File: src/rtl/change_dispenser.sv
// change_dispenser: coin-return hopper sequencer.
// Pays an amount greedily (5, 2, 1 zl) one coin at a time, handshaking each
// coin with the hopper, tracking per-denomination stock and flagging change
// that cannot be paid (out of stock or hopper never acknowledged).
module change_dispenser #(
  parameter int AMT_W       = 8,
  parameter int INV_W       = 6,
  parameter int STOCK_INIT  = 4,
  parameter int ACK_TIMEOUT = 255
) (
  input  logic             clk,
  input  logic             reset,
  input  logic             start,
  input  logic [AMT_W-1:0] amount,
  input  logic             eject_ack,
  input  logic             refill,
  output logic [2:0]       eject,
  output logic             busy,
  output logic             done,
  output logic             error,
  output logic [AMT_W-1:0] remaining,
  output logic [2:0]       stock_empty
);

  localparam int CNT_W = $clog2(ACK_TIMEOUT + 1);
  localparam logic [INV_W-1:0] SINIT   = INV_W'(STOCK_INIT);
  localparam logic [CNT_W-1:0] TO_LAST = CNT_W'(ACK_TIMEOUT - 1);

  typedef enum logic [2:0] {IDLE, PICK, EJECT, WAIT_ACK, DONE} state_t;

  state_t           state_q;
  logic [2:0]       coin_q;    // one-hot coin in flight, same encoding as eject
  logic [2:0]       eject_q;
  logic             done_q;
  logic             error_q;
  logic [AMT_W-1:0] rem_q;
  logic [INV_W-1:0] s1_q, s2_q, s5_q;
  logic [CNT_W-1:0] cnt_q;

  // Value in zl of a one-hot coin code.
  function automatic logic [AMT_W-1:0] coin_val(input logic [2:0] c);
    case (c)
      3'b100:  coin_val = AMT_W'(5);
      3'b010:  coin_val = AMT_W'(2);
      3'b001:  coin_val = AMT_W'(1);
      default: coin_val = '0;
    endcase
  endfunction

  // Greedy choice of the largest coin that fits and is in stock (000 = none).
  logic [2:0] pick_coin;
  always_comb begin
    pick_coin = 3'b000;
    if (rem_q >= AMT_W'(5) && s5_q != '0)      pick_coin = 3'b100;
    else if (rem_q >= AMT_W'(2) && s2_q != '0) pick_coin = 3'b010;
    else if (rem_q >= AMT_W'(1) && s1_q != '0) pick_coin = 3'b001;
  end

  // Control FSM with registered outputs, remaining and stock accounting.
  always_ff @(posedge clk) begin
    if (reset) begin
      state_q <= IDLE;
      coin_q  <= '0;
      eject_q <= '0;
      done_q  <= 1'b0;
      error_q <= 1'b0;
      rem_q   <= '0;
      s1_q    <= SINIT;
      s2_q    <= SINIT;
      s5_q    <= SINIT;
      cnt_q   <= '0;
    end else begin
      eject_q <= '0;
      done_q  <= 1'b0;
      case (state_q)
        IDLE: if (start) begin
          rem_q   <= amount;
          error_q <= 1'b0;
          state_q <= PICK;
        end
        PICK: begin
          if (rem_q == '0) begin
            done_q  <= 1'b1;
            state_q <= DONE;
          end else if (pick_coin != 3'b000) begin
            coin_q  <= pick_coin;
            eject_q <= pick_coin;   // high during the EJECT cycle only
            state_q <= EJECT;
          end else begin
            error_q <= 1'b1;
            done_q  <= 1'b1;
            state_q <= DONE;
          end
        end
        EJECT: begin
          cnt_q   <= '0;
          state_q <= WAIT_ACK;
        end
        WAIT_ACK: begin
          if (eject_ack) begin
            rem_q <= rem_q - coin_val(coin_q);
            if (coin_q[0]) s1_q <= s1_q - 1'b1;
            if (coin_q[1]) s2_q <= s2_q - 1'b1;
            if (coin_q[2]) s5_q <= s5_q - 1'b1;
            state_q <= PICK;
          end else if (cnt_q == TO_LAST) begin
            error_q <= 1'b1;
            done_q  <= 1'b1;
            state_q <= DONE;
          end else begin
            cnt_q <= cnt_q + 1'b1;
          end
        end
        DONE:    state_q <= IDLE;
        default: state_q <= IDLE;
      endcase
      // Refill overrides any same-cycle decrement.
      if (refill) begin
        s1_q <= SINIT;
        s2_q <= SINIT;
        s5_q <= SINIT;
      end
    end
  end

  assign eject       = eject_q;
  assign busy        = (state_q != IDLE);
  assign done        = done_q;
  assign error       = error_q;
  assign remaining   = rem_q;
  assign stock_empty = {s5_q == '0, s2_q == '0, s1_q == '0};

endmodule
File: config.mk
export PLATFORM = ihp-sg13g2
export DESIGN_NAME = change_dispenser
export DESIGN_NICKNAME = d
export VERILOG_FILES = /design/src/rtl/change_dispenser.sv
export SDC_FILE = /design/constraint.sdc
export NUM_CORES = 1
export LEC_CHECK = 0
export ABC_AREA = 1
export BUFFER_PORTS_ARGS = -buffer_cell sg13g2_buf_2
export CORE_ASPECT_RATIO = 0.8
export CORE_UTILIZATION = 39
export CTS_BUF_LIST = sg13g2_buf_4 sg13g2_buf_8
export DETAILED_ROUTE_END_ITERATION = 16
export PLACE_DENSITY_LB_ADDON = 0.15
export SLEW_MARGIN = 20
export SYNTH_ARGS = -nofsm -noshare
export SYNTH_HDL_FRONTEND = slang
export SYNTH_SLANG_ARGS = --single-unit
File: constraint.sdc
create_clock -name clk -period 1.8 [get_ports clk]
set_clock_uncertainty 0.2 [all_clocks]
set_input_delay 0.36 -clock clk [delete_from_list [all_inputs] [get_ports clk]]
set_output_delay 0.36 -clock clk [all_outputs]
set_load 0.02 [all_outputs]
; ---- Word level (Yosys, flattened, before mapping)
; Cells that the tools add are included.
[word_totals]
regBits = 45
in_bits = 13
out_inout_bits = 17
wordCells = 92
[classes]
n_addsub = 5
magnitude_cmp = 3
n_eq_ne = 15
mux = 30
n_bitwise = 3
reduce_logical = 26
[ops]
columns = op, count
row1 = 2-to-1 mux 8 bit, 7
row2 = case mux 8 bit (2 select lines), 2
row3 = logical NOT 6 bit, 3
row4 = 2-to-1 mux 3 bit, 6
row5 = AND reduction 3 bit, 6
row6 = nonzero test 6 bit, 3
row7 = subtractor 6 x 1 -> 6 bit (second input constant), 3
row8 = != test 2 bit (second input constant), 7
row9 = case mux 3 bit (4 select lines), 1
row10 = 2-to-1 mux 1 bit, 10
row11 = == test 3 x 2 -> 1 bit (second input constant), 3
row12 = case mux 3 bit (3 select lines), 1
row13 = nonzero test 3 bit, 3
row14 = adder 8 x 1 -> 8 bit (second input constant), 1
row15 = == test 8 bit (second input constant), 1
row16 = >= comparator 8 x 1 -> 1 bit (second input constant), 1
row17 = >= comparator 8 x 2 -> 1 bit (second input constant), 1
row18 = >= comparator 8 x 3 -> 1 bit (second input constant), 1
row19 = logical NOT 8 bit, 1
row20 = subtractor 8 bit, 1
row21 = == test 3 x 1 -> 1 bit (second input constant), 2
row22 = AND reduction 6 bit, 1
row23 = nonzero test 2 bit, 2
row24 = OR reduction 4 bit, 1
row25 = 10 further kinds, 14

; ---- Depth between registers and ports, before layout
; Gate-level depths: netlist of the first run.
[depth]
word_depth = 9
mapped_depth = 13
mapped_depth_nobuf = 13

; ---- Worst setup path before layout of the first run
; Ideal clock, no wire load.
[synth_timing]
path_type = reg2reg
startpoint = register s5_q[1]
endpoint = register coin_q[2]
setup_ns = 0.120
t_arrival_ns = 1.080
t_required_ns = 1.480
slack_ns = 0.400
path_stages_with_launch = 12
path_buffers = 0
synth_period_minus_slack_ns = 1.400
path_cell_list = dfrbpq_1 > inv_1 > nand3b_1 > nor2_1 > nand2b_1 > nor2_1 > a21oi_1 > nor2_2 > nand2_2 > nand3_1 > nand2b_1 > nand2_1
[synth_between]
elab_chain_len = 5
[synth_lines]
columns = item, line
row1 = from (decl), 37  ; logic [INV_W-1:0] s1_q, s2_q, s5_q;
row2 = from (signal assigned), 104  ; if (coin_q[2]) s5_q <= s5_q - 1'b1;
row3 = nonzero test 6 bit *, 54  ; if (rem_q >= AMT_W'(5) && s5_q != '0) pick_coin = 3'b100;
row4 = logical AND 1 bit *, 54
row5 = 2-to-1 mux 3 bit *, 54
row6 = nonzero test 3 bit, 85  ; end else if (pick_coin != 3'b000) begin
row7 = AND reduction 3 bit (no source line), n/a
row8 = to (signal assigned), 86  ; coin_q <= pick_coin;
row9 = to (decl), 32  ; logic [2:0] coin_q;
; Mark *: on every way between the ends. The rest lies on a longest branch, timed or not.
; A chain may end at the register's enable or synchronous reset.

; ---- Worst setup path in the final report of the first run
[layout_timing]
startpoint = register s1_q[0]
endpoint = output port stock_empty[0]
[layout_between]
elab_chain_len = 1
[layout_lines]
columns = item, line
row1 = from (decl), 37
row2 = from (signal assigned), 102  ; if (coin_q[0]) s1_q <= s1_q - 1'b1;
row3 = logical NOT 6 bit, 131  ; assign stock_empty = {s5_q == '0, s2_q == '0, s1_q == '0};
row4 = to (decl), 22  ; output logic [2:0] stock_empty
; No other way between the ends.

==> out/summary.md, run 1 <==
The post-cts hold buffer count was 0; the wire length on Metal4 was 93 µm. A synthesized cell averages 14.3 µm². At the end of the flow the core is filled with cells to 48.2%.

For the sequential cell area, the log shows 2200 µm². For the boundary pin count, the log shows 30. The tools report the worst hold path startpoint as s2_q[3]$_SDFFE_PP0P_. The synthesized netlist cell count is 309, and the power after layout is 0.00250 W.

For this run, the slowest stage of the critical path takes 190 ps. Of the total power, the share spent switching nets is 25.9%. After the first detailed-routing iteration, the DRC count stood at 80. Summed over all failing endpoints, the final setup total negative slack is 0 ps.

After synthesis the cells add up to 4420 µm². In the final routing, the length of wire on Metal2 measures 3770 µm. The logs give 6010 µm for the HPWL after detailed placement and 2 for the worst-case clock buffer depth. For this run, the register share of the synthesized area comes to 49.9%. The min-delay analysis places its worst path in the category flop to flop. The initial antenna violation count came out at 0. The post-CTS setup repair buffer count is 0. The clock latency reported for the late side of the worst-skew pair is 230 ps.

The tools report the category of the worst setup path capture point as a primary output. The count of yosys warnings during synthesis came out at 1. For the worst setup path, the data required time is 1240 ps.

The final-report max-slew violation count is 0. The initial utilization of the core area, before any placement, comes to 41.1%. The congestion estimate from routability-driven global placement came to 0.455. Die outline width: 154 µm. The fraction of the cycle the final worst path needs came out at 86.7%.

The detail route stage leaves a number of antenna-violating nets equal to 0. Detailed routing placed a total of 3590 µm of wire on Metal3. For the max-fanout violation count, the log shows 0. The die area was 20100 µm². In this run the tool buffered the top-level ports with 29 buffer cells. Of the post-synthesis cell area, the dominant cell type holds 49.9%. The power share of the sequential group was 60.6%. The clock slew at the register clock pins of the worst setup and hold paths is 40 ps.

By area the synthesized netlist is led by sg13g2_dfrbpq_1 50%, sg13g2_nand2_1 7.9%, sg13g2_a21oi_1 7.4%. The run gives 0 as the final setup violation count. The commonest cells after synthesis are 48 x sg13g2_nand2_1, 45 x sg13g2_dfrbpq_1, 36 x sg13g2_a21oi_1, 34 x sg13g2_inv_1, 32 x sg13g2_nor2_1. The run gives 10800 µm² as the area of the core. In the post-synthesis netlist, the cell with the most instances is sg13g2_nand2_1. The arrival time at the worst endpoint came out at 1000 ps. Time the final worst path needs with I/O delays and setup: 1560 ps. Layout cell share with drive strength beyond 1: 16.1%. The first global-routing pass estimated 12100 µm of wire. The most frequent cell on the critical path is sg13g2_nor2_1.

The critical path startpoint category was a flop. The via density per instance works out to 5.34. For this run, the total global-route usage over all layers was measured as 5.28%. The via count of the first global-routing pass is 2125. Wires add up to 7460 µm. For this run the aggregate overflow at the end of global routing stands at 0. The tools report the diode insertion count for antenna repair as 0. The worst register-to-register path begins at remaining[5]$_SDFFE_PP0P_.

The tapcell count was 0; the post-cts resize count was 0. The run gives 5180 µm² as the final cell area excluding filler cells. The launch point of the critical path was s1_q[0]$_SDFFE_PP0P_.

In the routed design, unresolved DRC markers number 0. The tools report the highest achievable clock rate as 0.641 GHz. TritonCTS built the clock tree.

By startpoint and endpoint, the worst setup path is classified as flop to primary output. The transition time at the pin with the least slew margin is 216 ps, and the placed instance area is 5030 µm². The share of total power dissipated in combinational logic is 23.0%.

The synthesized netlist contains 24 unique library cells. The design internal power was 0.00186 W. The logs give 9 for the maximum number of pins on one net before global-route repair and 0 for the final hold violation count. After detailed routing, the average wire length per cell comes to 18.8 µm. The initialized floorplan defines 24 standard-cell rows. In the final layout, the multi-input gates occupy 1950 µm². The run finished with clean final reports.

The largest individual stage delay along the critical path comes from the cell sg13g2_dfrbpq_1. Setup repair after global routing left no endpoint under its margin. The number of CTS-inserted buffers was 9. The layout has 684 filler cells. In this run the power density over the cells is 483 nW/µm².

Summed over all cells, the static leakage comes to 359 nW. In this run, synthesis produced a sequential element count of 45. The logs give 4 for the number of optimization iterations in the first detailed-route pass and 0 for the reported max-cap violation count. The flip-flop cell with the highest count after synthesis is sg13g2_dfrbpq_1. The tools report the net switching power as 0.000648 W. The critical path goes through nor2_1 -> nand2_1 -> nor3_1 -> inv_1 -> nor2_1 -> buf_2. Summing over every cut layer, the via total after detailed routing is 2120.

The cell chosen for the clock root was sg13g2_buf_4. The cell type with the highest aggregate area in the netlist is sg13g2_dfrbpq_1. The count of clock tree sinks is 45, and the synthesis-to-layout area growth is 17.2%.

The run gives 3 as the H-tree depth reported by CTS. The logs give 409 for the net total in the final layout and 16.4% for the proportion of power drawn by the clock network. In this run the worst path has a maximum fanout of 3. Measured against its own limit, the worst slew margin works out to 91.4%. The worst-case IR drop observed on VDD is 6500 µV.

The height of the chip works out to 130 µm.
## logic make-up (layout without fill, tap and decap cells)
kind of cell | Yosys count | in the layout | synth area share, %
simple gates | 162 | 162 | 31.1
flops | 45 | 45 | 49.9
buf+inv | 43 | 87 | 5.83
compound gates | 54 | 54 | 11.8
xor+xnor | 4 | 4 | 1.31
other cells | 1 | 45 | 0.164
## routing by layer
layer	global-route usage (%)	up-vias	share of wire (%)
Metal1	-	1168	-
Metal2	11.9	924	50
Metal3	9.45	26	48
Metal4	0	2	1.2
Metal5	0	-	0.17
## power by group through the flow
stage          registers [W]  logic (W)  clock network [W]
2_1_floorplan        0.00155   0.000388                  0
6_report             0.00152   0.000576           0.000410
5_1_grt              0.00152   0.000646           0.000474
3_3_place_gp         0.00153   0.000573                  0
4_1_cts              0.00152   0.000578           0.000430
3_5_place_dp         0.00154   0.000574                  0
## metrics by stage
| step | hold WS (ps) | cells | setup WS [ps] |
|---|---|---|---|
| floorplan | 73.5 | 353 | 400 |
| global placement | 87.3 | 385 | 310 |
| detailed placement | 89.0 | 385 | 285 |
| CTS | 102 | 397 | 211 |
| global route | 119 | 397 | 89.9 |
| finish | 99.2 | 397 | 240 |
## critical path, delay by kind of cell (launching register included)
| kind | cells | cell delay (ps) |
|---|---|---|
| and+or+nand+nor | 4 | 400 |
| DFF | 1 | 190 |
| buffers and inverters | 2 | 190 |
## final timing paths
kind / to / slack (ps) / cells after the start
setup / recovery: stock_empty[0] / 240 / 6
hold / removal: s2_q[3]$_SDFFE_PP0P_ / 100 / 2
setup reg to reg: coin_q[2]$_SDFFE_PP0P_ / 290 / 9
hold reg to reg: s2_q[3]$_SDFFE_PP0P_ / 100 / 2
## cell usage in the layout (no fill, tap or decap), types with 3 or more instances in the layout
| master | Yosys | final |
|---|---|---|
| sg13g2_nand2_1 | 48 | 48 |
| sg13g2_dfrbpq_1 | 45 | 45 |
| sg13g2_tiehi | 1 | 45 |
| sg13g2_inv_1 | 34 | 37 |
| sg13g2_a21oi_1 | 36 | 36 |
| sg13g2_nor2_1 | 32 | 32 |
| sg13g2_buf_2 | 0 | 29 |
| sg13g2_nand3_1 | 25 | 25 |
| sg13g2_nand2b_1 | 16 | 16 |
| sg13g2_nor2_2 | 11 | 11 |
| sg13g2_nor3_1 | 11 | 11 |
| sg13g2_o21ai_1 | 10 | 10 |
| sg13g2_buf_4 | 0 | 10 |
| sg13g2_nand2_2 | 8 | 8 |
| sg13g2_nor2b_1 | 5 | 5 |
| sg13g2_buf_1 | 3 | 5 |
| sg13g2_inv_2 | 4 | 4 |
| sg13g2_nand3b_1 | 3 | 3 |
| sg13g2_a21o_1 | 3 | 3 |
| sg13g2_a221oi_1 | 3 | 3 |
## sequential cells by signal, summed over array words and instances, names as in the netlist
| name | count |
|---|---|
| state_q | 3 |
| error | 1 |
| s5_q | 6 |
| remaining | 8 |
| eject | 3 |
| coin_q | 3 |
| s1_q | 6 |
| done | 1 |
| cnt_q | 8 |
| s2_q | 6 |
## final cells by class
cell class                 instances  share of cell area (%)
timing repair buffer              35                    6.06
tie                               45                    6.30
inverter                          40                    4.55
multi-input combinational        220                    37.7
clock buffer                       9                    2.52
sequential                        45                    42.6
clock inverter                     3                   0.315
Power figures use the tool's default switching activity.
==> inputs of run 2 (changes only) <==
- GPL_TIMING_DRIVEN: not set -> 0
==> run 2 against run 1 <==
  * Design area is the same
  * Sequential power is essentially flat
  * Total power increased by 0.64%
  * Via count shrank 2.2%
  * Flip-flop and latch count unchanged
  * Fmax fell by 2.9%
  * Critical endpoint is now remaining[6]$_SDFFE_PP0P_
==> out/summary.md, run 2 (synthesized netlist as in run 1, its figures left out) <==
Setup repair after global routing left no endpoint under its margin. For the worst-case clock buffer depth, the log shows 2 (unchanged). The register-to-register setup slack came out at 190 ps (-100 ps). The ratio of total power to cell area came out at 486 nW/µm² (+0.64%).

The worst hold path startpoint is error$_SDFFE_PP0P_. The run gives 41.1% (unchanged) as the initial core utilization. The count of non-filler cells in the finished layout is 398 (+0.25%), and the H-tree depth reported by CTS is 3 (unchanged). In this design, the critical path's most frequently occurring cell is sg13g2_nor2_2. The number of antenna-violating nets in the routed design is 0 (unchanged). The final hold violation count came out at 0 (unchanged). The most critical setup path has its startpoint at state_q[0]$_SDFFE_PP0P_. STA classifies the critical path startpoint as a flop. The critical-path cell with the highest stage delay was sg13g2_dfrbpq_1. The maximum vdd drop was 5650 µV (-13%). The reported max-cap violation count was 0 (unchanged); the total negative slack was 0 ps (unchanged).

In this run the critical register-to-register path is launched from state_q[0]$_SDFFE_PP0P_. The tools report the worst hold margin as 96.8 ps (-2.33 ps). Time the final worst path needs with I/O delays and setup: 1610 ps (+47.1 ps). The min-delay analysis places its worst path in the category flop to flop. The area of the core was 10800 µm² (unchanged); the placed instance area was 5030 µm² (unchanged).

For the number of violations reported at the end of detailed-routing iteration 0, the log shows 54 (-33%). The run gives 20100 µm² (unchanged) as the die area. The logs give 0 (unchanged) for the initial antenna violation count and 240 ps (about the same) for the clock latency reported for the late side of the worst-skew pair. The via count is 2073 (-2.2%), and the clock slew at the register clock pins of the worst setup and hold paths is 50 ps (about the same).

The net total in the final layout was 410 (+0.24%); the proportion of power drawn by the clock network was 16.9% (+0.5 points). The leakage power was 357 nW (-0.58%); the number of cells on the critical path was 13 (+7). The library cell used most frequently in the layout, excluding fill and tap cells, is sg13g2_nand2_1. The library cells used most frequently in the layout, excluding fill and tap cells, are 48 x sg13g2_nand2_1, 45 x sg13g2_dfrbpq_1, 45 x sg13g2_tiehi. Routability congestion estimate from global placement: 0.465 (+2.2%). TritonCTS built the clock tree.

The tools report the cell chosen for the clock root as sg13g2_buf_4. The signal on the critical path passes through inv_4 -> nor2_2 -> inv_2 -> nor2_2 -> inv_4 -> nor2_2 -> inv_2 -> nand2_2 -> inv_1 -> buf_1 -> a21oi_1 -> nand2_1 -> a21oi_1. The run gives 0 (unchanged) as the detailed-route DRC error count.

The required time at the endpoint of the critical path was 1710 ps (+470 ps); the worst slew margin relative to its limit was 91.4% (about the same). The tools report the category of the worst setup path capture point as a flop. The wire length after detailed routing was 7610 µm (+2.0%).

The global router's overall resource usage is 5.42% (+0.14 points), and the via count of the first global-routing pass is 2139 (+0.66%). The number of buffers inserted by port buffering is 29 (unchanged). The arrival time at the worst endpoint is 1520 ps (+520 ps). The post-CTS setup repair buffer count was 0 (unchanged). The height of the chip was 130 µm (unchanged).

The flow ran to the end, and the final reports show no timing, DRC or antenna violations. The run gives 0.622 GHz (-2.9%) as the highest achievable clock rate. The via density per instance is 5.21 (-2.5%), and the tapcell count is 0 (unchanged).

The combinational share of power is 22.9% (about the same), and the diode insertion count for antenna repair is 0 (unchanged). By startpoint and endpoint, the worst setup path is classified as flop to flop. The count of clock tree sinks is 45 (unchanged), and the die outline width is 154 µm (unchanged). The power share of the sequential group was 60.2% (-0.4 points).

Final-report max-slew violation count: 0 (unchanged). The maximum number of pins on one net before global-route repair is 9 (unchanged). The tools report the post-cts resize count as 0 (unchanged). The switching power as a share of total power was 26.4% (+0.51 points). The first-pass GRT wire length is 12300 µm (+1.7%).

Among cell families on the critical path, the largest total delay comes from buffers and inverters. The number of placed cells counting well taps is 386 (+0.26%), and the worst reg2reg path depth is 13 (+4). The run gives 0 (unchanged) as the remaining global-route overflow. The tools report the number of optimization iterations in the first detailed-route pass as 4 (unchanged). The maximum fanout encountered on the critical timing path works out to 8 (+5).

The transition time at the pin with the least slew margin is 215 ps (-0.567 ps), and the synthesis-to-layout area growth is 17.2% (unchanged). The post-cts hold buffer count came out at 0 (unchanged). For the number of CTS-inserted buffers, the log shows 9 (unchanged). For the max-fanout violation count, the log shows 0 (unchanged).

The fraction of the cycle the final worst path needs was 89.3% (+2.6 points). The design internal power was 0.00185 W (about the same). Per-cell routed wire length: 19.1 µm (+1.7%). The tools report the final cell area excluding filler cells as 5180 µm² (unchanged). The layout cell share with drive strength beyond 1 is 15.8% (-0.29 points). The final setup violation count was 0 (unchanged).

The maximum cell stage delay along the critical path is 210 ps (+20 ps), and the net switching power is 0.000665 W (+2.6%). The run gives 24 (unchanged) as the number of core rows. The cell count of the worst hold path was 2 (unchanged); the boundary pin count was 30 (unchanged). The count of buffering cells on the critical path with inverters included was 6 (+4); the HPWL after detailed placement was 6020 µm (+0.11%).
## run 2: power groups by stage
| stage | combinational (W) | sequential, W | clock [W] |
|---|---|---|---|
| after floorplan | 0.000388 | 0.00155 | 0 |
| after CTS | 0.000584 | 0.00152 | 0.000442 |
| after detailed placement | 0.000582 | 0.00154 | 0 |
| after global placement | 0.000567 | 0.00153 | 0 |
| after global routing | 0.000657 | 0.00152 | 0.000489 |
| final | 0.000578 | 0.00152 | 0.000426 |
## run 2: worst paths after layout
kind / endpoint
max: remaining[6]$_SDFFE_PP0P_
min: error$_SDFFE_PP0P_
max reg2reg: remaining[6]$_SDFFE_PP0P_
min reg2reg: error$_SDFFE_PP0P_
## run 2: per-layer routing
metal / GRT usage (%) / vias up / wire [µm] / share of wire (%)
Metal1: - / 1170 / - / -
Metal2: 12.2 / 879 / 3800 / 50
Metal3: 9.68 / 24 / 3730 / 49
Metal4: 0 / 0 / 78 / 1.0
Metal5: 0 / - / 0 / 0
## run 2: through the flow
step | worst slack (ps) | power (W) | utilization (%)
3_3_place_gp | 216 | 0.00210 | 46.5
6_report | 193 | 0.00252 | 48.2
4_1_cts | 184 | 0.00254 | 48.2
3_5_place_dp | 131 | 0.00212 | 46.8
5_1_grt | 41.9 | 0.00267 | 48.2
2_1_floorplan | 400 | 0.00194 | -
## run 2: worst register-to-register path, stage delays in order (launching register included)
cell,delay (ps)
sg13g2_dfrbpq_1,210
sg13g2_inv_4,40
sg13g2_nor2_2,60
sg13g2_inv_2,40
sg13g2_nor2_2,140
sg13g2_inv_4,70
sg13g2_nor2_2,70
sg13g2_inv_2,70
sg13g2_nand2_2,90
sg13g2_inv_1,100
sg13g2_buf_1,150
sg13g2_a21oi_1,100
sg13g2_nand2_1,70
sg13g2_a21oi_1,80
## run 2: cell type report
type                    instances  area [µm²]
repair buffers                 33         292
multi-input cells             220        1950
flip-flops and latches         45        2200
inverters                      40         236
tie cells                      45         327
fillers                       681        5580
clock inverters                 3        16.3
plain buffers                   3        21.8
clock buffers                   9         131
